The PDK used here is IHP SG13G2 with a modified .lib file: the timing, capacitance and power values were changed, while the .lef, .gds and wire RC files are unchanged. All results below are for the modified .lib, and differ from what the original PDK gives.

File: config.mk
export PLATFORM = ihp-sg13g2
export DESIGN_NAME = if_fetch_unit_flat
export DESIGN_NICKNAME = d
export VERILOG_FILES = /design/src/rtl/if_fetch_unit_pkg.sv /design/src/rtl/if_fetch_unit_if.sv /design/src/rtl/if_fetch_unit.sv /design/src/flat_wrapper.sv
export SDC_FILE = /design/constraint.sdc
export NUM_CORES = 1
export LEC_CHECK = 0
export BUFFER_PORTS_ARGS = -buffer_cell sg13g2_buf_4
export CORE_ASPECT_RATIO = 2
export CORE_MARGIN = 17
export CORE_UTILIZATION = 59
export DETAILED_ROUTE_END_ITERATION = 16
export GPL_TIMING_DRIVEN = 0
export LIB_FILES = /design/modified/sg13g2_stdcell_typ_1p20V_25C.lib
export MAX_ROUTING_LAYER = Metal4
export PLACE_DENSITY_LB_ADDON = 0.08
export SLEW_MARGIN = 10
export SYNTH_ARGS = -nofsm -noshare
export SYNTH_HDL_FRONTEND = slang
export SYNTH_SLANG_ARGS = --single-unit
File: constraint.sdc
create_clock -name clk -period 3.1 [get_ports clk]
set_input_delay 0.31 -clock clk [delete_from_list [all_inputs] [get_ports clk]]
set_output_delay 0.31 -clock clk [all_outputs]
set_load 0.02 [all_outputs]
File: src/rtl/if_fetch_unit_pkg.sv
// Purpose : shared definitions for the instruction-fetch front end.
//           Holds the fetch FSM encoding, the NOP instruction word and the
//           default sequential PC increment.
// Ports   : none (package).
package if_fetch_unit_pkg;

    typedef logic [1:0] fetch_state_t;

    // Fetch FSM encoding
    localparam logic [1:0] ST_REQ   = 2'd0;  // request outstanding
    localparam logic [1:0] ST_HOLD  = 2'd1;  // data captured, pipe stalled
    localparam logic [1:0] ST_FLUSH = 2'd2;  // outstanding request is stale

    localparam logic [31:0] NOP_INSTR       = 32'h0000_0000;
    localparam int unsigned DEFAULT_PC_STEP = 32'd4;

endpackage

File: src/rtl/if_fetch_unit_if.sv
// Purpose : instruction-memory request/response bus between the fetch unit
//           (master) and the instruction SRAM/cache (slave).
// Signals : imem_req   - request, held high until imem_ready
//           imem_addr  - request address, stable while imem_req=1
//           imem_rdata - instruction word, valid when imem_ready=1
//           imem_ready - one-cycle completion strobe
interface if_fetch_unit_if #(
    parameter int ADDR_W  = 32,
    parameter int INSTR_W = 32
) ();

    logic               imem_req;
    logic [ADDR_W-1:0]  imem_addr;
    logic [INSTR_W-1:0] imem_rdata;
    logic               imem_ready;

    modport master (
        output imem_req,
        output imem_addr,
        input  imem_rdata,
        input  imem_ready
    );

    modport slave (
        input  imem_req,
        input  imem_addr,
        output imem_rdata,
        output imem_ready
    );

endinterface

File: src/rtl/if_fetch_unit.sv
// Purpose : instruction-fetch stage. Owns the PC, issues requests to a
//           multi-cycle instruction memory and presents {PC+step,
//           Instruction, valid} to the IF/ID register. Honours pipeline
//           stall and branch redirect; raises fetch_stall while waiting.
// Ports   : clk, rst            - clock, synchronous active-high reset
//           stall               - hold fetch output, do not advance
//           branch_taken/_addr  - one-cycle redirect and its target
//           mem (master)        - instruction memory bus
//           PC, Instruction     - registered IF/ID payload
//           valid               - payload holds a real instruction
//           fetch_stall         - memory busy, no data this cycle
module if_fetch_unit
    import if_fetch_unit_pkg::*;
#(
    parameter int              ADDR_W   = 32,
    parameter int              INSTR_W  = 32,
    parameter logic [ADDR_W-1:0] RESET_PC = '0,
    parameter int unsigned     PC_STEP  = DEFAULT_PC_STEP
) (
    input  logic               clk,
    input  logic               rst,
    input  logic               stall,
    input  logic               branch_taken,
    input  logic [ADDR_W-1:0]  branch_addr,
    if_fetch_unit_if.master    mem,
    output logic [ADDR_W-1:0]  PC,
    output logic [INSTR_W-1:0] Instruction,
    output logic               valid,
    output logic               fetch_stall
);

    fetch_state_t      state_r;
    logic [ADDR_W-1:0] pc_r;
    logic [ADDR_W-1:0] flush_addr_r;  // address of the request being flushed
    logic [ADDR_W-1:0] pc_inc_s;
    logic [ADDR_W-1:0] addr_s;
    logic              req_s;

    // Wraps modulo 2^ADDR_W by construction.
    assign pc_inc_s = pc_r + ADDR_W'(PC_STEP);

    // Request decode; reset suppresses the request in the cycle it is applied
    // so the memory sees a cancel.
    always_comb begin
        req_s = 1'b0;
        if (rst) begin
            req_s = 1'b0;
        end else begin
            case (state_r)
                ST_REQ:   req_s = 1'b1;
                ST_FLUSH: req_s = 1'b1;
                ST_HOLD:  req_s = 1'b0;
                default:  req_s = 1'b0;
            endcase
        end
    end

    // A flushed request cannot be aborted, so its address is held even
    // though pc_r already points at the redirect target.
    always_comb begin
        addr_s = pc_r;
        if (state_r == ST_FLUSH) begin
            addr_s = flush_addr_r;
        end else begin
            addr_s = pc_r;
        end
    end

    assign mem.imem_req  = req_s;
    assign mem.imem_addr = addr_s;
    assign fetch_stall   = req_s & ~mem.imem_ready;

    // PC, FSM and IF/ID output register.
    always_ff @(posedge clk) begin
        if (rst) begin
            state_r      <= ST_REQ;
            pc_r         <= RESET_PC;
            flush_addr_r <= RESET_PC;
            PC           <= {ADDR_W{1'b0}};
            Instruction  <= INSTR_W'(NOP_INSTR);
            valid        <= 1'b0;
        end else if (branch_taken) begin
            // Redirect wins over stall and all state logic; any data
            // arriving this cycle belongs to the wrong path.
            pc_r        <= branch_addr;
            PC          <= {ADDR_W{1'b0}};
            Instruction <= INSTR_W'(NOP_INSTR);
            valid       <= 1'b0;
            if (req_s && !mem.imem_ready) begin
                state_r <= ST_FLUSH;
                // A second redirect while flushing keeps the original
                // in-flight address.
                if (state_r != ST_FLUSH) begin
                    flush_addr_r <= pc_r;
                end else begin
                    flush_addr_r <= flush_addr_r;
                end
            end else begin
                state_r <= ST_REQ;
            end
        end else begin
            case (state_r)
                ST_REQ: begin
                    if (mem.imem_ready) begin
                        Instruction <= mem.imem_rdata;
                        PC          <= pc_inc_s;
                        valid       <= 1'b1;
                        pc_r        <= pc_inc_s;
                        state_r     <= stall ? ST_HOLD : ST_REQ;
                    end else if (!stall) begin
                        // bubble while waiting; a stalled pipe keeps its view
                        valid       <= 1'b0;
                        Instruction <= INSTR_W'(NOP_INSTR);
                    end else begin
                        valid <= valid;
                    end
                end
                ST_HOLD: begin
                    state_r <= stall ? ST_HOLD : ST_REQ;
                end
                ST_FLUSH: begin
                    if (mem.imem_ready) begin
                        valid       <= 1'b0;
                        Instruction <= INSTR_W'(NOP_INSTR);
                        state_r     <= ST_REQ;
                    end else begin
                        state_r <= ST_FLUSH;
                    end
                end
                default: begin
                    state_r     <= ST_REQ;
                    valid       <= 1'b0;
                    Instruction <= INSTR_W'(NOP_INSTR);
                end
            endcase
        end
    end

endmodule

File: src/flat_wrapper.sv
// flat-port wrapper written by rule: the top's interface ports become plain ports
module if_fetch_unit_flat import if_fetch_unit_pkg::*;
#(
    parameter int              ADDR_W   = 32,
    parameter int              INSTR_W  = 32,
    parameter logic [ADDR_W-1:0] RESET_PC = '0,
    parameter int unsigned     PC_STEP  = DEFAULT_PC_STEP
)
  (clk, rst, stall, branch_taken, branch_addr, PC, Instruction, valid, fetch_stall, mem_imem_req, mem_imem_addr, mem_imem_rdata, mem_imem_ready);
  if_fetch_unit_if #(.ADDR_W(ADDR_W), .INSTR_W(INSTR_W)) mem_i ();
  input  logic clk;
  input  logic rst;
  input  logic stall;
  input  logic branch_taken;
  input  logic [ADDR_W-1:0] branch_addr;
  output logic [ADDR_W-1:0] PC;
  output logic [INSTR_W-1:0] Instruction;
  output logic valid;
  output logic fetch_stall;
  output wire logic [$bits(mem_i.imem_req)-1:0] mem_imem_req;
  output wire logic [$bits(mem_i.imem_addr)-1:0] mem_imem_addr;
  input wire logic [$bits(mem_i.imem_rdata)-1:0] mem_imem_rdata;
  input wire logic [$bits(mem_i.imem_ready)-1:0] mem_imem_ready;
  assign mem_imem_req = mem_i.imem_req;
  assign mem_imem_addr = mem_i.imem_addr;
  assign mem_i.imem_rdata = mem_imem_rdata;
  assign mem_i.imem_ready = mem_imem_ready;
  if_fetch_unit #(.ADDR_W(ADDR_W), .INSTR_W(INSTR_W), .RESET_PC(RESET_PC), .PC_STEP(PC_STEP)) u_core (.clk(clk), .rst(rst), .stall(stall), .branch_taken(branch_taken), .branch_addr(branch_addr), .mem(mem_i), .PC(PC), .Instruction(Instruction), .valid(valid), .fetch_stall(fetch_stall));
endmodule
File: ihp-sg13g2_excerpts/config.mk
# From ihp-sg13g2/config.mk (excerpt)
# A value set with ?= is a default, which the design's own settings replace.
export DONT_USE_CELLS += \
sg13g2_lgcp_1 \
sg13g2_sighold \
sg13g2_slgcp_1 \
sg13g2_dfrbp_2
export IO_PLACER_V ?= Metal2
export IO_PLACER_H ?= Metal3
export CORE_MARGIN ?= 17.5
export PLACE_DENSITY ?= 0.65
export MIN_ROUTING_LAYER    ?= Metal2
export MAX_ROUTING_LAYER    ?= Metal5
File: ihp-sg13g2_excerpts/tech.lef
# From ihp-sg13g2/lef/sg13g2_tech.lef (excerpt)
LAYER Metal2
  TYPE ROUTING ;
  DIRECTION VERTICAL ;
  PITCH 0.48 ;
  WIDTH 0.20 ;
END Metal2
LAYER Metal3
  TYPE ROUTING ;
  DIRECTION HORIZONTAL ;
  PITCH 0.42 ;
  WIDTH 0.20 ;
END Metal3
LAYER Metal4
  TYPE ROUTING ;
  DIRECTION VERTICAL ;
  PITCH 0.48 ;
  WIDTH 0.20 ;
END Metal4
LAYER Metal5
  TYPE ROUTING ;
  DIRECTION HORIZONTAL ;
  PITCH 0.42 ;
  WIDTH 0.20 ;
END Metal5
# From ihp-sg13g2/lef/sg13g2_stdcell.lef (excerpt)
SITE CoreSite
  CLASS CORE ;
  SIZE 0.48 BY 3.78 ;
END CoreSite
File: ihp-sg13g2_excerpts/setRC.tcl
# From ihp-sg13g2/setRC.tcl (excerpt)
# kohm/um and pF/um, for estimates until the routed wires are extracted.
set_layer_rc -layer Metal2 -resistance 2.53519E-03 -capacitance 1.69121E-04
set_layer_rc -layer Metal3 -resistance 1.54329E-03 -capacitance 1.82832E-04
set_layer_rc -layer Metal4 -resistance 6.31424E-04 -capacitance 1.66454E-04
set_layer_rc -layer Metal5 -resistance 6.84051E-04 -capacitance 8.57431E-05
set_wire_rc -signal -resistance 2.07259E-03 -capacitance 1.73072E-04
set_wire_rc -clock -resistance 2.48603E-03 -capacitance 1.44812E-04
File: ihp-sg13g2_excerpts/modified/cells.lib
/* Modified .lib (not the original IHP SG13G2 values) */
/* An excerpt, not the whole library; the values are the modified ones that the flow read. Cells:
   for some kinds of gate, the type with the most instances after synthesis of the first run. It
   also covers part of the worst setup path after layout of the first run. Some of that path's arcs
   have their delay table, with only the index points near the path's slews and loads. Of an arc's
   conditions, only those that set its delay on the path are kept. Further tables are examples, with
   their first few index points only. Other cells, attributes and tables are omitted. */
/* /design/modified/sg13g2_stdcell_typ_1p20V_25C.lib (modified) */
library (sg13g2_stdcell_typ_1p20V_25C) {
  delay_model : table_lookup;
  capacitive_load_unit (1,pf);
  leakage_power_unit : "1pW";
  time_unit : "1ns";
  voltage_unit : "1V";
  nom_voltage : 1.2;
  power_lut_template (POWER_7x7ds1) {
    variable_1 : input_transition_time;
    variable_2 : total_output_net_capacitance;
  }
  lu_table_template (TIMING_DELAY_7x7ds1) {
    variable_1 : input_net_transition;
    variable_2 : total_output_net_capacitance;
  }
  power_lut_template (passive_POWER_7x1ds1) {
    variable_1 : input_transition_time;
  }
  cell (sg13g2_a21oi_1) {
    area : 9.072;
    cell_leakage_power : 70.9757;
    pin (Y) {
      direction : "output";
      function : "!((A1*A2)+B1)";
      max_capacitance : 0.3;
      timing () {
        related_pin : "A1";
        timing_sense : negative_unate;
        timing_type : combinational;
        cell_rise (TIMING_DELAY_7x7ds1) {
          index_1 ("0.0186, 0.0966, 0.174");
          index_2 ("0.001, 0.0234");
          values ( \
            "0.0525394, 0.200147", \
            "0.0813655, 0.236501", \
            "0.097145, 0.267066" \
          );
        }
      }
      internal_power () {
        related_pin : "B1";
        rise_power (POWER_7x7ds1) {
          index_1 ("0.0186, 0.0966, 0.174");
          index_2 ("0.001, 0.0234, 0.039");
          values ( \
            "0.00154335, 0.00185128, 0.00182287", \
            "0.00150244, 0.00168001, 0.00171306", \
            "0.00160842, 0.00162732, 0.00166827" \
          );
        }
      }
    }
    pin (A1) {
      direction : "input";
      capacitance : 0.00325503;
      rise_capacitance : 0.00322479;
      fall_capacitance : 0.00328527;
    }
    pin (A2) {
      direction : "input";
      capacitance : 0.00329345;
      rise_capacitance : 0.00334349;
      fall_capacitance : 0.00324341;
    }
    pin (B1) {
      direction : "input";
      capacitance : 0.00310855;
      rise_capacitance : 0.0031847;
      fall_capacitance : 0.00303241;
    }
  }
  cell (sg13g2_and2_1) {
    area : 9.072;
    cell_leakage_power : 112.84;
    pin (X) {
      direction : "output";
      function : "(A*B)";
      max_capacitance : 0.3;
      timing () {
        related_pin : "A";
        timing_sense : positive_unate;
        timing_type : combinational;
        cell_rise (TIMING_DELAY_7x7ds1) {
          index_1 ("0.0186, 0.0966, 0.174");
          index_2 ("0.001, 0.0234, 0.039");
          values ( \
            "0.0861867, 0.175607, 0.232421", \
            "0.128033, 0.218719, 0.275434", \
            "0.155494, 0.247254, 0.304262" \
          );
        }
      }
    }
    pin (A) {
      direction : "input";
      capacitance : 0.00284767;
      rise_capacitance : 0.00284969;
      fall_capacitance : 0.00284563;
    }
    pin (B) {
      direction : "input";
      capacitance : 0.00284045;
      rise_capacitance : 0.00290024;
      fall_capacitance : 0.00278067;
    }
  }
  cell (sg13g2_buf_1) {
    area : 7.2576;
    cell_leakage_power : 70.6029;
    pin (X) {
      direction : "output";
      function : "A";
      max_capacitance : 0.3;
      timing () {
        related_pin : "A";
        timing_sense : positive_unate;
        timing_type : combinational;
        cell_rise (TIMING_DELAY_7x7ds1) {
          index_1 ("0.0186, 0.0966");
          index_2 ("0.039, 0.0648, 0.108");
          values ( \
            "0.16048, 0.233127, 0.354479", \
            "0.194804, 0.267337, 0.388874" \
          );
        }
      }
    }
    pin (A) {
      direction : "input";
      capacitance : 0.00296504;
      rise_capacitance : 0.00300348;
      fall_capacitance : 0.00292661;
    }
  }
  cell (sg13g2_dfrbpq_1) {
    area : 48.9888;
    cell_leakage_power : 270.573;
    pin (Q) {
      direction : "output";
      function : "IQ";
      max_capacitance : 0.3;
      timing () {
        related_pin : "CLK";
        timing_sense : non_unate;
        timing_type : rising_edge;
        cell_rise (TIMING_DELAY_7x7ds1) {
          index_1 ("0.0186, 0.0966, 0.174");
          index_2 ("0.001, 0.0234, 0.039");
          values ( \
            "0.184448, 0.261436, 0.312549", \
            "0.228782, 0.306448, 0.357698", \
            "0.259071, 0.336595, 0.387832" \
          );
        }
      }
    }
    pin (CLK) {
      direction : "input";
      capacitance : 0.00368367;
      rise_capacitance : 0.00394924;
      fall_capacitance : 0.00337385;
      internal_power () {
        rise_power (passive_POWER_7x1ds1) {
          index_1 ("0.0186, 0.0966, 0.174");
          values ( \
            "0.00762229, 0.00735574, 0.00737396" \
          );
        }
      }
    }
    pin (D) {
      direction : "input";
      capacitance : 0.00188809;
      rise_capacitance : 0.00187467;
      fall_capacitance : 0.00190153;
    }
    pin (RESET_B) {
      direction : "input";
      capacitance : 0.00676526;
      rise_capacitance : 0.00677846;
      fall_capacitance : 0.00675425;
    }
    ff (IQ,IQN) {
      clear : "RESET_B'";
      clocked_on : "CLK";
      next_state : "D";
    }
  }
  cell (sg13g2_inv_1) {
    area : 5.4432;
    cell_leakage_power : 47.8824;
    pin (Y) {
      direction : "output";
      function : "!(A)";
      max_capacitance : 0.3;
      timing () {
        related_pin : "A";
        timing_sense : negative_unate;
        timing_type : combinational;
        cell_rise (TIMING_DELAY_7x7ds1) {
          index_1 ("0.0186, 0.0966");
          index_2 ("0.001, 0.0234");
          values ( \
            "0.0242663, 0.100178", \
            "0.0470034, 0.150307" \
          );
        }
      }
    }
    pin (A) {
      direction : "input";
      capacitance : 0.00375636;
      rise_capacitance : 0.00382415;
      fall_capacitance : 0.00368858;
    }
  }
  cell (sg13g2_mux2_1) {
    area : 18.144;
    cell_leakage_power : 192.144;
    pin (X) {
      direction : "output";
      function : "(!S*A0)+(S*A1)";
      max_capacitance : 0.3;
      timing () {
        related_pin : "S";
        timing_sense : positive_unate;
        timing_type : combinational;
        when : "(!A0 * A1)";
        cell_fall (TIMING_DELAY_7x7ds1) {
          index_1 ("0.174, 0.3294");
          index_2 ("0.001, 0.0234");
          values ( \
            "0.284418, 0.403795", \
            "0.344125, 0.469487" \
          );
        }
      }
    }
    pin (A0) {
      direction : "input";
      capacitance : 0.00342008;
      rise_capacitance : 0.0034723;
      fall_capacitance : 0.00336784;
    }
    pin (A1) {
      direction : "input";
      capacitance : 0.00354807;
      rise_capacitance : 0.00360009;
      fall_capacitance : 0.00349605;
    }
    pin (S) {
      direction : "input";
      capacitance : 0.00621188;
      rise_capacitance : 0.00626881;
      fall_capacitance : 0.00615496;
    }
  }
  cell (sg13g2_nand2_1) {
    area : 7.2576;
    cell_leakage_power : 34.1232;
    pin (Y) {
      direction : "output";
      function : "!(A*B)";
      max_capacitance : 0.3;
      internal_power () {
        related_pin : "B";
        rise_power (POWER_7x7ds1) {
          index_1 ("0.0186, 0.0966");
          index_2 ("0.001, 0.0234, 0.039");
          values ( \
            "0.00126598, 0.00136173, 0.00134571", \
            "0.00116697, 0.00127338, 0.00127676" \
          );
        }
      }
    }
    pin (A) {
      direction : "input";
      capacitance : 0.00300137;
      rise_capacitance : 0.00304475;
      fall_capacitance : 0.00295799;
    }
    pin (B) {
      direction : "input";
      capacitance : 0.00309724;
      rise_capacitance : 0.00321987;
      fall_capacitance : 0.00297461;
    }
  }
  cell (sg13g2_nand3_1) {
    area : 9.072;
    pin (Y) {
      direction : "output";
      function : "!(A*B*C)";
      max_capacitance : 0.3;
      timing () {
        related_pin : "C";
        timing_sense : negative_unate;
        timing_type : combinational;
        cell_fall (TIMING_DELAY_7x7ds1) {
          index_1 ("0.3294, 0.6408, 1.263");
          index_2 ("0.001, 0.0234, 0.039");
          values ( \
            "0.124481, 0.298383, 0.399496", \
            "0.155266, 0.374074, 0.487253", \
            "0.193028, 0.490557, 0.627534" \
          );
        }
      }
    }
    pin (A) {
      direction : "input";
      capacitance : 0.00299496;
      rise_capacitance : 0.00303237;
      fall_capacitance : 0.00295755;
    }
    pin (B) {
      direction : "input";
      capacitance : 0.00312987;
      rise_capacitance : 0.00323951;
      fall_capacitance : 0.00302023;
    }
    pin (C) {
      direction : "input";
      capacitance : 0.00309834;
      rise_capacitance : 0.00322426;
      fall_capacitance : 0.00297241;
    }
  }
  cell (sg13g2_nor2_1) {
    area : 7.2576;
    cell_leakage_power : 36.4863;
    pin (Y) {
      direction : "output";
      function : "!(A+B)";
      max_capacitance : 0.3;
    }
    pin (A) {
      direction : "input";
      capacitance : 0.00294946;
      rise_capacitance : 0.00292181;
      fall_capacitance : 0.0029771;
    }
    pin (B) {
      direction : "input";
      capacitance : 0.00283149;
      rise_capacitance : 0.00290299;
      fall_capacitance : 0.00275998;
    }
  }
  cell (sg13g2_nor2_2) {
    area : 10.8864;
    pin (Y) {
      direction : "output";
      function : "!(A+B)";
      max_capacitance : 0.3;
      timing () {
        related_pin : "A";
        timing_sense : negative_unate;
        timing_type : combinational;
        cell_rise (TIMING_DELAY_7x7ds1) {
          index_1 ("0.0186, 0.0966, 0.174");
          index_2 ("0.001, 0.0234");
          values ( \
            "0.0740618, 0.199662", \
            "0.117929, 0.257368", \
            "0.14023, 0.302172" \
          );
        }
      }
    }
    pin (A) {
      direction : "input";
      capacitance : 0.00562922;
      rise_capacitance : 0.00558487;
      fall_capacitance : 0.00567357;
    }
    pin (B) {
      direction : "input";
      capacitance : 0.00543619;
      rise_capacitance : 0.00557859;
      fall_capacitance : 0.00529378;
    }
  }
  cell (sg13g2_o21ai_1) {
    area : 9.072;
    cell_leakage_power : 63.32;
    pin (Y) {
      direction : "output";
      function : "!((A1+A2)*B1)";
      max_capacitance : 0.3;
      timing () {
        related_pin : "A1";
        timing_sense : negative_unate;
        timing_type : combinational;
        cell_rise (TIMING_DELAY_7x7ds1) {
          index_1 ("0.0186, 0.0966");
          index_2 ("0.001, 0.0234");
          values ( \
            "0.0721888, 0.241517", \
            "0.102976, 0.276515" \
          );
        }
      }
    }
    pin (A1) {
      direction : "input";
      capacitance : 0.00438302;
      rise_capacitance : 0.00450343;
      fall_capacitance : 0.0042626;
    }
    pin (A2) {
      direction : "input";
      capacitance : 0.00434278;
      rise_capacitance : 0.0045858;
      fall_capacitance : 0.00409976;
    }
    pin (B1) {
      direction : "input";
      capacitance : 0.00417252;
      rise_capacitance : 0.00428951;
      fall_capacitance : 0.00405553;
    }
  }
  cell (sg13g2_or2_1) {
    area : 9.072;
    cell_leakage_power : 50.5538;
    pin (X) {
      direction : "output";
      function : "(A+B)";
      max_capacitance : 0.3;
      timing () {
        related_pin : "A";
        timing_sense : positive_unate;
        timing_type : combinational;
        cell_rise (TIMING_DELAY_7x7ds1) {
          index_1 ("0.0186, 0.0966, 0.174");
          index_2 ("0.001, 0.0234");
          values ( \
            "0.0704584, 0.152926", \
            "0.116913, 0.200035", \
            "0.146871, 0.23108" \
          );
        }
      }
    }
    pin (A) {
      direction : "input";
      capacitance : 0.00264156;
      rise_capacitance : 0.00263145;
      fall_capacitance : 0.00265166;
    }
    pin (B) {
      direction : "input";
      capacitance : 0.00245792;
      rise_capacitance : 0.00251339;
      fall_capacitance : 0.00240244;
    }
  }
  cell (sg13g2_tiehi) {
    area : 7.2576;
    cell_leakage_power : 26.1297;
    pin (L_HI) {
      direction : "output";
      function : "1";
    }
  }
  cell (sg13g2_xnor2_1) {
    area : 14.5152;
    cell_leakage_power : 79.8545;
    pin (Y) {
      direction : "output";
      function : "!(A^B)";
      max_capacitance : 0.3;
      timing () {
        related_pin : "A";
        timing_sense : non_unate;
        timing_type : combinational;
        cell_rise (TIMING_DELAY_7x7ds1) {
          index_1 ("0.0186, 0.0966");
          index_2 ("0.001, 0.0234, 0.039");
          values ( \
            "0.0750666, 0.257253, 0.381359", \
            "0.113074, 0.301645, 0.426253" \
          );
        }
      }
    }
    pin (A) {
      direction : "input";
      capacitance : 0.00505961;
      rise_capacitance : 0.00508948;
      fall_capacitance : 0.00502974;
    }
    pin (B) {
      direction : "input";
      capacitance : 0.00457948;
      rise_capacitance : 0.00459865;
      fall_capacitance : 0.00456031;
    }
  }
}
The following results are with the modified .lib, not the original.
# After elaboration in Yosys (flattened, before gate mapping)
# Index checks and enable logic that the tools add are counted.
totals:
  ff_bits: 131
  inputBits: 69
  elab_cells: 47
op_classes:
  n_addsub: 1
  eq_ne: 6
  mux: 20
  bitwise: 3
  reduce_logical: 11
ops:
  columns: ["cell", "n"]
  rows:
  - ["2-to-1 mux 32 bit", 7]
  - ["case mux 32 bit (3 select lines)", 1]
  - ["adder 32 x 3 -> 32 bit, second input constant", 1]
  - ["2-to-1 mux 2 bit", 4]
  - ["2-to-1 mux 1 bit", 6]
  - ["!= test 3 bit, second input constant", 2]
  - ["case mux 2 bit (3 select lines)", 1]
  - ["AND reduction 3 bit", 2]
  - ["!= test 2 bit, second input constant", 2]
  - ["AND reduction 2 bit", 2]
  - ["nonzero test 2 bit", 2]
  - ["OR reduction 2 bit", 2]
  - ["case mux 1 bit (3 select lines)", 1]
  - ["equality test 2 x 1 -> 1 bit, second input constant", 1]
  - ["equality test 2 bit, second input constant", 1]
  - ["zero test 2 bit", 1]
  - ["NOT 1 bit", 2]
  - ["bitwise AND 1 bit", 1]
  - ["logical AND 1 bit", 1]
  - ["zero test 1 bit", 1]

# Longest topological paths before layout
# Gate-level depths: netlist of the first run.
depth:
  ltp_word: 7
  ltp_mapped: 8
  ltp_nobuf: 5

# Least setup slack after synthesis of the first run
# OpenSTA, ideal clock, no wires.
synth_timing:
  path_kind: "flip-flop to flip-flop"
  startpoint: "register u_core.state_r[0]"
  endpoint: "register u_core.flush_addr_r[8]"
  setup_time_ns: 0.153
  arrival_ns: 1.675
  required_ns: 2.947
  setup_slack_ns: 1.272
  stages_incl_launch_ff: 7
  path_buffers: 2
  period_less_slack_ns: 1.828
  path_cell_list: "dfrbpq_1 nor3_1 and3_1 buf_1 buf_1 nand2_1 a21oi_1"
synth_between:
  elab_chain_len: 6
  word_cells_on_any_way: 8
synth_lines:
  columns: ["element", "line_no", "rtl"]
  rows:
  - ["from (decl)", "if_fetch_unit.sv:32", "fetch_state_t state_r;"]
  - ["from (signal assigned)", "if_fetch_unit.sv:109", "state_r <= stall ? ST_HOLD : ST_REQ;"]
  - ["from (signal assigned)", "if_fetch_unit.sv:119", "state_r <= stall ? ST_HOLD : ST_REQ;"]
  - ["equality test 2 bit or zero test 2 bit (tied branches)", "if_fetch_unit.sv:49", "case (state_r)"]
  - ["OR reduction 2 bit (no line)", null, null]
  - ["2-to-1 mux 1 bit", "if_fetch_unit.sv:49", null]
  - ["2-to-1 mux 1 bit", "if_fetch_unit.sv:46", "if (rst) begin"]
  - ["logical AND 1 bit", "if_fetch_unit.sv:89", "if (req_s && !mem.imem_ready) begin"]
  - ["AND reduction 3 bit (no line) *", null, null]
  - ["to (signal assigned)", "if_fetch_unit.sv:94", "flush_addr_r <= pc_r;"]
  - ["to (signal assigned)", "if_fetch_unit.sv:96", "flush_addr_r <= flush_addr_r;"]
  - ["to (decl)", "if_fetch_unit.sv:34", "logic [ADDR_W-1:0] flush_addr_r;"]
# Every way passes the cells marked *; elsewhere a longest branch is shown, timed or not.
# A chain may end at the register's enable or synchronous reset.

# Worst setup path in the final report of the first run
layout_timing:
  startpoint: "register u_core.pc_r[9]"
  endpoint: "register u_core.PC[25]"
layout_between:
  elab_chain_len: 1
layout_lines:
  columns: ["element", "line_no", "rtl"]
  rows:
  - ["from (decl)", "if_fetch_unit.sv:33", "logic [ADDR_W-1:0] pc_r;"]
  - ["from (signal assigned)", "if_fetch_unit.sv:85", "pc_r <= branch_addr;"]
  - ["from (signal assigned)", "if_fetch_unit.sv:108", "pc_r <= pc_inc_s;"]
  - ["adder 32 x 3 -> 32 bit", "if_fetch_unit.sv:40", "assign pc_inc_s = pc_r + ADDR_W'(PC_STEP);"]
  - ["to (signal assigned)", "if_fetch_unit.sv:79", "PC <= {ADDR_W{1'b0}};"]
  - ["to (signal assigned)", "if_fetch_unit.sv:86", "PC <= {ADDR_W{1'b0}};"]
  - ["to (signal assigned)", "if_fetch_unit.sv:106", "PC <= pc_inc_s;"]
  - ["to (decl)", "if_fetch_unit.sv:26", "output logic [ADDR_W-1:0] PC,"]
# Every way passes these cells.

# Cells and area after synthesis of the first run, for the excerpt's cell types
synth_cell_usage:
  columns: ["cell", "n", "area_um2"]
  rows:
  - ["dfrbpq_1", 131, 6417.5]
  - ["nand2_1", 101, 733.0]
  - ["a21oi_1", 75, 680.4]
  - ["buf_1", 53, 384.7]
  - ["o21ai_1", 50, 453.6]
  - ["and2_1", 35, 317.5]
  - ["nor2_1", 34, 246.8]
  - ["xnor2_1", 33, 479.0]
  - ["mux2_1", 32, 580.6]
  - ["nand3_1", 18, 163.3]
  - ["inv_1", 13, 70.8]
  - ["or2_1", 9, 81.6]
  - ["nor2_2", 1, 10.9]
  - ["tiehi", 1, 7.3]
  - ["other types (19)", 137, 1618.0]
  - ["all cells", 723, 12244.9]

# Slew, load and delay along the final worst setup path of the first run
# Loads are pin plus wire capacitance. Wire resistance can move a delay away from a plain table lookup.
layout_launch:
  path_kind: "flip-flop to flip-flop"
  launch_clk_at_ns: 0.4067
layout_path_arcs:
  columns: ["cell", "pins", "edge_in_out", "input_wire_delay_ns", "input_slew_ns", "fanout", "output_load_pF", "arc_delay_ns"]
  rows:
  - ["dfrbpq_1", "CLK to Q", "rise to rise", 0.0000, 0.0245, 1, 0.0275, 0.2781]
  - ["buf_16", "A to X", "rise to rise", 0.0006, 0.1387, 2, 0.0105, 0.1099]
  - ["buf_1", "A to X", "rise to rise", 0.0001, 0.0229, 8, 0.0465, 0.1829]
  - ["nand4_1", "B to Y", "rise to fall", 0.0011, 0.1960, 4, 0.0214, 0.3043]
  - ["nor4_2", "B to Y", "fall to rise", 0.0002, 0.2751, 5, 0.0293, 0.6457]
  - ["nand3_1", "C to Y", "rise to fall", 0.0003, 0.5726, 3, 0.0259, 0.3749]
  - ["mux2_1", "S to X", "fall to fall", 0.0008, 0.2818, 1, 0.0071, 0.3596]
  - ["nor2_2", "A to Y", "fall to rise", 0.0000, 0.0832, 1, 0.0023, 0.1184]
layout_capture:
  arrival_ns: 2.7837
  required_ns: 3.3699
  setup_slack_ns: 0.5862

The following results are with the modified .lib, not the original.
==> metrics.txt, run 1 <==
PostCTS Resize Cnt 0; area of the multi-input gates 5180 µm²; global-route wire length before repair 49,000 µm; CP Data Arrival Time 2780 ps; post-layout min period 2510 ps; Max Clk Rate roughly 0.40 GHz; largest net degree at the start of global routing 17; vias 6,698; setup bufs post-CTS 0; Total Routing Usage GR 0.188; detailed-routing wirelength on Metal2 16,700 µm; fin crit share 0.811; Syn Area/Cell 16.9 µm²; drt first pass iters 5; worst hold-check path type in2reg; Top Ports about 170; Setup crit end kind register; initial antenna violation count 0; CTS tree done; WP buf/inv 2; Die Height 238 µm; leak pwr ~180 nW; RSZ-0062 raised after global routing false; status finished, violations left; Root Buffer Master buf_8; Non-Filler Instances 1,122; Final Net Count 1,190; Final Core Density 0.862; Slew headroom 0.772; Mapped Cells 723; clk_skew 23.4 ps; pins over their fanout limit 1; Metal4 routed WL 3170 µm; cell taking the most area after synthesis dfrbpq_1; Place WS 646 ps; port bufs 166; gr ovfl total 0; H-tree depth 5; tap cells 0; # Max-Cap Violations 0; Reg area 6420 µm²; Row Count 53; Area Overhead vs Synth 42.8%; Layout fillers roughly 730; vias per cell 5.97; routed wire length 32,600 µm; HPWL Detailed 24,900 µm; die width ~140 µm; Crit path max-delay family simple AND/OR/NAND/NOR gates; Yosys Warn Count 1; Iter 0 DRT Violations around 580; Sink Count 131; share of layout cells above drive strength 1 0.208; Synth Cell Area approximately 12,000 µm²; CP startpoint kind register; PnR worst setup slack 586 ps; crit path kind reg2reg; Ant. Diodes 0; Initial Util 0.604; slowest cell delay on critical path roughly 650 ps; hold buffer count at cts 0; # setup viols final 0; TritonCTS buffer count 49; Synth area leaders dfrbpq_1 52%, nand2_1 6.0%, a21oi_1 5.6%; post-synth top area share 0.524; PwrDens 246 nW/µm²; Placed Cells approximately 1,100; routed wl Metal3 12,700 µm; Distinct cells, synth 33; number of global-route vias before repair 6,706; Critical Path RT ~3400 ps; Synth Register Bits 131; Clock Latency Late Sink between 400 and 500 ps; DR WL/cell 29.1 µm; Power, Total 4.31 mW; Slew Limit Fails 0; Slew @ Worst Pin about 570 ps; DRC Markers 0; Max IR drop VDD 2920 µV; register area share after synthesis 0.524; Final Wtd Congestion 0.643; CP Cell Sequence buf_16 > buf_1 > nand4_1 > nor4_2 > nand3_1 > mux2_1 > nor2_2; Final Hold Viols 0; Worst-path clk slew 30 ps; clk buf depth 3; Crit Path Max Fanout 8; Detail Route Antenna Nets 0; failing checks fanout limit; core area between 20,000 and 25,000 µm²; Crit-path slowest cell nor4_2; final setup TNS 0 ps; Die ar. 32,300 µm²
==> cells in the mapped netlist <==
master / number
dfrbpq_1: 131
nand2_1: 101
a21oi_1: 75
buf_1: 53
o21ai_1: 50
and2_1: 35
nor2_1: 34
xnor2_1: 33
mux2_1: 32
a21o_1: 27
nor3_1: 24
nand3_1: 18
nand4_1: 15
inv_1: 13
a22oi_1: 12
nor4_1: 10
or2_1: 9
xor2_1: 9
nor2b_1: 7
buf_2: 6
buf_4: 6
and3_1: 4
and4_1: 4
nand2b_1: 4
or4_1: 3
buf_16: 1
mux2_2: 1
nand3b_1: 1
nor2_2: 1
nor3_2: 1
nor4_2: 1
or3_2: 1
tiehi: 1
==> layout by cell type, fill, tap and decap left out <==
cell and n:
a21o_1 27, or4_1 3, nand2b_1 4, mux2_2 1, nor2_2 1, nand2_1 101, tiehi 131, nand3b_1 1
and4_1 4, buf_1 104, inv_1 16, nor4_1 10, nor3_1 24, and2_1 35, dfrbpq_1 131, nand3_1 18
nor3_2 1, xor2_1 9, buf_2 6, buf_8 33, nor2_1 34, nor4_2 1, a21oi_1 75, xnor2_1 33
nand4_1 15, buf_4 172, o21ai_1 50, a22oi_1 12, and3_1 4, nor2b_1 7, or2_1 9, or3_2 1
mux2_1 32, buf_16 17
==> per-layer routing <==
metal   up-vias  share of wire  global-route usage
Metal1     3242              -                   -
Metal5        -              0                   -
Metal4        0          0.097              0.0212
Metal2     3080           0.51               0.361
Metal3      376           0.39               0.183
==> state kept, by name (all words and copies together) (netlist names) <==
name                 cells
u_core.PC               32
u_core.flush_addr_r     32
u_core.Instruction      32
u_core.state_r           2
u_core.pc_r             32
u_core.valid             1
==> final timing paths <==
path	cells after the start	startpoint	slack, ps	end
worst max register to register	7	u_core.pc_r[9]$_SDFFE_PP0P_	590	u_core.PC[25]$_SDFFE_PP0P_
worst max-delay path	7	u_core.pc_r[9]$_SDFFE_PP0P_	590	u_core.PC[25]$_SDFFE_PP0P_
worst min-delay path	3	branch_addr[7]	70	u_core.pc_r[7]$_SDFFE_PP0P_
worst min register to register	2	u_core.flush_addr_r[28]$_SDFFE_PP0P_	350	u_core.flush_addr_r[28]$_SDFFE_PP0P_
==> tightest hold or removal path, stage by stage <==
cell and delay [ps]:
buf_4 60, nand2_1 40, a21oi_1 50
==> cell type report <==
type / count / area share
clock inverter: 3 / 0.000934
multi-input combinational: 512 / 0.296
timing repair buffer: 217 / 0.159
clock buffer: 49 / 0.0860
sequential: 131 / 0.367
tie: 131 / 0.0544
buffer: 66 / 0.0327
inverter: 13 / 0.00405
==> through the flow <==
step	instance area (µm²)	hold WS, ps
after detailed placement	16000	345
after global placement	15600	339
after global routing	17500	9.31
after floorplan	13200	330
final	17500	69.7
after CTS	17500	65.5
==> logic make-up (layout without fill, tap and decap cells) <==
logic type,count (synthesis),in the layout,synth area share
other,1,131,0.000593
flip-flops,131,131,0.524
AO/OA/AOI/OAI,164,164,0.131
XOR/XNOR,42,42,0.0498
buffers and inverters,79,348,0.0525
multiplexers,33,33,0.0490
AND/OR/NAND/NOR,273,273,0.193
==> where the power goes <==
group	internal (mW)	switching, mW
Clock	1.46	0.780
Sequential	1.63	0.0413
Combinational	0.162	0.232
Total	3.25	1.05
Power figures use the tool's default switching activity.
==> run 2: changes to the inputs <==
CORE_UTILIZATION = 50   (was 59)
clock period = 2.1 ns   (was 3.1 ns; I/O delays follow)
The following results are with the modified .lib, not the original.
==> run 2 against run 1 <==
Against the previous run: routed wire length shrank 2.8%; sequential power grew 47%; largest power group unchanged; register-to-register slack lost 490 ps; first-iteration DRC count shrank 20%; the flow still finishes with violations (fanout limit); design area grew 2.6%; critical endpoint is now mem_imem_addr[7]; clock skew shrank 6.3 ps; clock power grew 47%; power grew 48%; clock-buffer cell count is the same; critical path depth shrank 2.
==> metrics.txt, run 2 (synthesis gave the netlist of run 1 again) <==
status finished, violations left; failing checks fanout limit; Crit path max-delay family buffers and inverters; detailed-routing wirelength on Metal2 16,800 µm (+0.56%); clk_skew 17.1 ps (-6.34 ps); CP startpoint kind register; Crit Path Max Fanout 8 (unchanged); pins over their fanout limit 1 (unchanged); post-layout min period 2010 ps; Die Height 255 µm (+7.4%); Final Wtd Congestion 0.685 (+6.6%); CTS tree done; Final Hold Viols 0 (unchanged); Final Cell Area 17,900 µm² (+2.6%); routed wl Metal3 12,400 µm (-2.9%); port bufs 166 (unchanged); fin crit share 0.956; slowest cell delay on critical path 360 ps (-290 ps); Clock Latency Late Sink 420 ps (about the same); Min-Delay Path Depth 3 (unchanged); Slew @ Worst Pin 435 ps (-138 ps); WP buf/inv 3 (+1); Die ar. 36,900 µm² (+14%); Ant. Diodes 0 (unchanged); HPWL Detailed 25,000 µm (+0.44%); Max IR drop VDD 6090 µV (+110%); reg2reg path depth 8 (+1); gr ovfl total 0 (unchanged); # setup viols final 0 (unchanged); Final Net Count 1,209 (+1.6%); TritonCTS buffer count 49 (unchanged); most frequent cells in the layout 175 x buf_4, 131 x tiehi, 130 x dfrbpq_1; die width 145 µm (+6.5%); CP Data Arrival Time 1800 ps (-980 ps); Max Clk Rate between 0.4 and 0.5 GHz; Root Buffer Master buf_8; crit path kind reg2out; Top Ports 168 (unchanged); cell mode on critical path buf_4; H-tree depth 5 (unchanged); Total Routing Usage GR 0.163 (-0.0258); dpl cell area 16,000 µm² (unchanged); Setup crit end kind output port; commonest non-fill, non-tap cell in the layout buf_4; CP Cell Sequence nand2b_2 > buf_1 > buf_4 > mux2_1 > buf_4; internal reg-to-reg setup slack 100 ps (-490 ps); Area Overhead vs Synth 46.6%; Worst-path clk slew 30 ps (about the same); Slew headroom 0.827 (+0.0551); Metal4 routed WL 2520 µm (-21%); vias 6,559 (-2.1%); Sink Count 131 (unchanged); share of layout cells above drive strength 1 0.242 (+0.0342); Iter 0 DRT Violations 461 (-20%); routed wire length 31,700 µm (-2.8%); Critical Path RT 1890 ps (-1480 ps); initial antenna violation count 0 (unchanged); core area 24,100 µm² (+19%); global-route wire length before repair 47,800 µm (-2.5%); # Max-Cap Violations 0 (unchanged); Row Count 58 (+9.4%); Initial Util 0.508 (-0.0954); Slew Limit Fails 0 (unchanged); Layout fillers 1,098 (+51%); worst hold-check path type in2reg; leak pwr 271 nW (+49%); DR WL/cell 27.8 µm (-4.5%); number of global-route vias before repair 6,544 (-2.4%); drt first pass iters 5 (unchanged); DRC Markers 0 (unchanged); clk buf depth 3 (unchanged); Worst path depth 5 (-2); vias per cell 5.75 (-3.7%); largest net degree at the start of global routing 17 (unchanged); Crit-path slowest cell mux2_1; Detail Route Antenna Nets 0 (unchanged); PwrDens 355 nW/µm² (+44%); final setup TNS 0 ps (unchanged); tap cells 0 (unchanged)
[run 2: changes by cell type in the layout (fill, tap and decap cells not counted), moves of 3 or more]
cell / before / now
buf_2: 6 / 25
nor4_1: 10 / 2
nor3_2: 1 / 9
buf_4: 172 / 175
nor3_1: 24 / 16
nor4_2: 1 / 9
buf_1: 104 / 90
dlygate4sd3_1: 0 / 11
[run 2: path summary, 6_finish.rpt]
path,start,end
setup / recovery,u_core.state_r[0]$_SDFFE_PP0P_,mem_imem_addr[7]
hold reg to reg,u_core.flush_addr_r[26]$_SDFFE_PP0P_,u_core.flush_addr_r[26]$_SDFFE_PP0P_
hold / removal,branch_addr[31],u_core.pc_r[31]$_SDFFE_PP0P_
setup reg to reg,u_core.pc_r[11]$_SDFFE_PP0P_,u_core.pc_r[16]$_SDFFE_PP0P_
[run 2: layout make-up]
| cell class | instances | area (µm²) | area share |
|---|---|---|---|
| tie | 131 | 951 | 0.0530 |
| sequential | 131 | 6420 | 0.358 |
| timing repair buffer | 237 | 3080 | 0.171 |
| multi-input combinational | 512 | 5340 | 0.298 |
| inverter | 13 | 70.8 | 0.00394 |
| clock inverter | 3 | 16.3 | 0.000910 |
| clock buffer | 49 | 1500 | 0.0838 |
| buffer | 65 | 570 | 0.0317 |
[run 2: stage by stage]
stage,instances,utilization,hold WS [ps],power [mW],setup slack (ps)
floorplan,853,-,330,2.76,272
global placement,1019,0.647,339,3.02,-126
detailed placement,1070,0.663,344,3.05,-349
CTS,1140,0.740,0.0201,6.37,-42.5
global route,1141,0.745,6.26,6.56,-4.65
finish,1141,0.745,6.38,6.36,92.3
[run 2: per-layer routing]
layer | up-vias | track usage | share of wire
Metal1 | 3284 | - | -
Metal2 | 2989 | 0.320 | 0.53
Metal3 | 286 | 0.156 | 0.39
Metal4 | 0 | 0.0135 | 0.080
Metal5 | - | - | 0
[run 2: repair_timing]
item	CTS	global route
pin swaps	10	10
resized for setup	18	24
hold endpoints to repair	11	0
hold buffers	11	0
setup buffers	7	2
setup endpoints to repair	61	89
[run 2: where the power goes]
part	total, mW	switching [mW]	internal (mW)
Sequential	2.46	0.0573	2.41
Clock	3.30	1.15	2.16
Combinational	0.597	0.341	0.256
Total	6.36	1.54	4.82
[run 2: worst reg2reg max path, stage delays in order (launching register included)]
cell,delay (ps)
dfrbpq_1,200
buf_2,110
buf_2,140
and4_1,200
buf_1,140
nand2_1,260
nor4_1,450
nor2_1,200
o21ai_1,140
==> run 3: changes to the inputs <==
CORE_ASPECT_RATIO = default   (was 2)
The following results are with the modified .lib, not the original.
==> run 3 against run 2 <==
Against the previous run: the flow still finishes with violations (fanout limit); cell count up 1.2%; sequential share of layout area shrank 0.26 points; setup slack better by 3.0 ps; routed wire length is 2.0% higher; combinational power increased by 2%; sequential cell count is the same; largest power group unchanged; highest routed layer unchanged.
==> metrics.txt, run 3 (synthesis gave the netlist of run 1 again) <==
CTS tree done; dpl cell area 16,000 µm² (unchanged); crit path kind reg2reg; failing checks fanout limit; Area Overhead vs Synth 47.7%; H-tree depth 5 (unchanged); Final Net Count 1,223 (+1.2%); final setup TNS 0 ps (unchanged); Ant. Diodes 0 (unchanged); share of layout cells above drive strength 1 0.236 (-0.00553); vias per cell 5.55 (-3.5%); number of global-route vias before repair 6,720 (+2.7%); P_int 4.83 mW (+0.21%); Final Core Density 0.767 (+0.0218); status finished, violations left; Iter 0 DRT Violations 333 (-28%); die width 190 µm (+32%); Top Ports 168 (unchanged); Final Cell Area 18,100 µm² (+0.75%); leak pwr 258 nW (-4.6%); Die Height 190 µm (-25%); Root Buffer Master buf_8; Net Sw Power 1.56 mW (+1.1%); switch share 0.244 (+0.00167); PwrDens 354 nW/µm² (-0.31%); Worst-path clk slew 30 ps (about the same); vias 6,409 (-2.3%); Max IR drop VDD 5180 µV (-15%); Slew headroom 0.798 (-0.0282); Detail Route Antenna Nets 0 (unchanged); fin crit share 0.955 (-0.00142); Final Wtd Congestion 0.626 (-8.7%); Reg power frac 0.386 (about the same); Reg area 6420 µm² (about the same); pins over their fanout limit 1 (unchanged); Setup crit end kind register; clock share of power 0.518 (about the same); Layout fillers 1,023 (-6.8%); largest net degree at the start of global routing 17 (unchanged); Logic pwr share 0.095 (about the same); Power, Total 6.39 mW (+0.43%); commonest non-fill, non-tap cell in the layout buf_4; Die ar. 36,300 µm² (-1.7%); clk buf depth 3 (unchanged); drt first pass iters 5 (unchanged); DR WL/cell 28.0 µm (+0.79%); tap cells 0 (unchanged); slowest cell delay on critical path 290 ps (-70 ps); post-layout min period 2000 ps (-2.98 ps); most frequent cells in the layout 177 x buf_4, 131 x tiehi, 129 x dfrbpq_1; Clock Latency Late Sink 420 ps (about the same); RSZ-0062 raised after global routing true; Non-Filler Instances 1,155 (+1.2%); Initial Util 0.519 (+0.0110); core area 23,600 µm² (-2.1%); global-route wire length before repair 48,900 µm (+2.2%); Final Hold Viols 0 (unchanged); area of the multi-input gates 5270 µm² (-1.2%); # Max-Cap Violations 0 (unchanged); worst hold-check path type in2reg; initial antenna violation count 0 (unchanged); Total Routing Usage GR 0.166 (+0.00352); Slew Limit Fails 0 (unchanged); Row Count 40 (-31%); Max Clk Rate 0.499 GHz (+0.15%); gr ovfl total 0 (unchanged); Crit Path Max Fanout 8 (unchanged); Critical Path RT 2370 ps (+480 ps); clk_skew 9.88 ps (-7.17 ps); CP startpoint kind register; Placed Cells 1,070 (unchanged); Slew @ Worst Pin 505 ps (+70.6 ps); HPWL Detailed 25,100 µm (+0.32%); DRC Markers 0 (unchanged); routed wire length 32,300 µm (+2.0%); CP Data Arrival Time 2280 ps (+480 ps); TritonCTS buffer count 49 (unchanged); Crit-path slowest cell dfrbpq_1; port bufs 166 (unchanged); CP Cell Sequence or2_1 > nor2_1 > buf_4 > buf_2 > buf_1 > buf_4 > buf_1 > buf_2 > nand4_1 > nand3_1; Sink Count 131 (unchanged); # setup viols final 0 (unchanged)
## run 3: cell types whose count changed in the layout (fill, tap and decap cells not counted), moves of 3 or more
cell,delta
nor4_1,+3
nor4_2,-3
dlygate4sd3_1,+7
buf_1,+3
nor3_1,+4
nor3_2,-4
## run 3: cell type report
class / instances / share of cell area
plain buffers: 63 / 0.0309
clock buffers: 49 / 0.0832
clock inverters: 3 / 0.000903
inverters: 13 / 0.00391
multi-input cells: 512 / 0.292
flip-flops and latches: 131 / 0.355
tie cells: 131 / 0.0526
repair buffers: 253 / 0.182
## run 3: metrics by stage
stage	hold WS, ps	worst slack (ps)
after floorplan	330	272
after global placement	339	-155
after detailed placement	342	-379
after CTS	6.15	-2.13
after global routing	13.1	-15.1
final	28.7	95.3
## run 3: critical path, delay by kind of cell (launching register included)
family	cells	cell delay [ps]
flops	1	290
buf+inv	6	1000
simple gates	4	580
## run 3: timing repair
item / CTS / global route
hold buffers: 18 / 0
gates cloned: 0 / 0
resized for setup: 17 / 26
setup endpoints to repair: 56 / 106
endpoints found under the hold margin: 18 / 0
pin swaps: 6 / 12
setup buffers: 5 / 13
## run 3: layer usage
metal	up-vias	GRT usage	routed length (µm)
Metal2	2914	0.301	17100
Metal4	0	0	1100
Metal1	3310	-	-
Metal3	185	0.190	14200
Metal5	-	-	0
## run 3: final timing paths
path,from,end,slack [ps],depth (start not counted)
worst max-delay path,u_core.state_r[1]$_SDFFE_PP0P_,u_core.PC[24]$_SDFFE_PP0P_,100,10
worst max register to register,u_core.state_r[1]$_SDFFE_PP0P_,u_core.PC[24]$_SDFFE_PP0P_,100,10
worst min register to register,u_core.flush_addr_r[28]$_SDFFE_PP0P_,u_core.flush_addr_r[28]$_SDFFE_PP0P_,350,2
worst min-delay path,stall,u_core.state_r[0]$_SDFFE_PP0P_,30,3
## run 3: power by group through the flow
stage	Combinational, mW	Sequential [mW]	Clock [mW]
3_5_place_dp	0.569	2.48	0
6_report	0.608	2.47	3.31
2_1_floorplan	0.271	2.49	0
3_3_place_gp	0.534	2.48	0
4_1_cts	0.598	2.46	3.33
5_1_grt	0.658	2.48	3.45
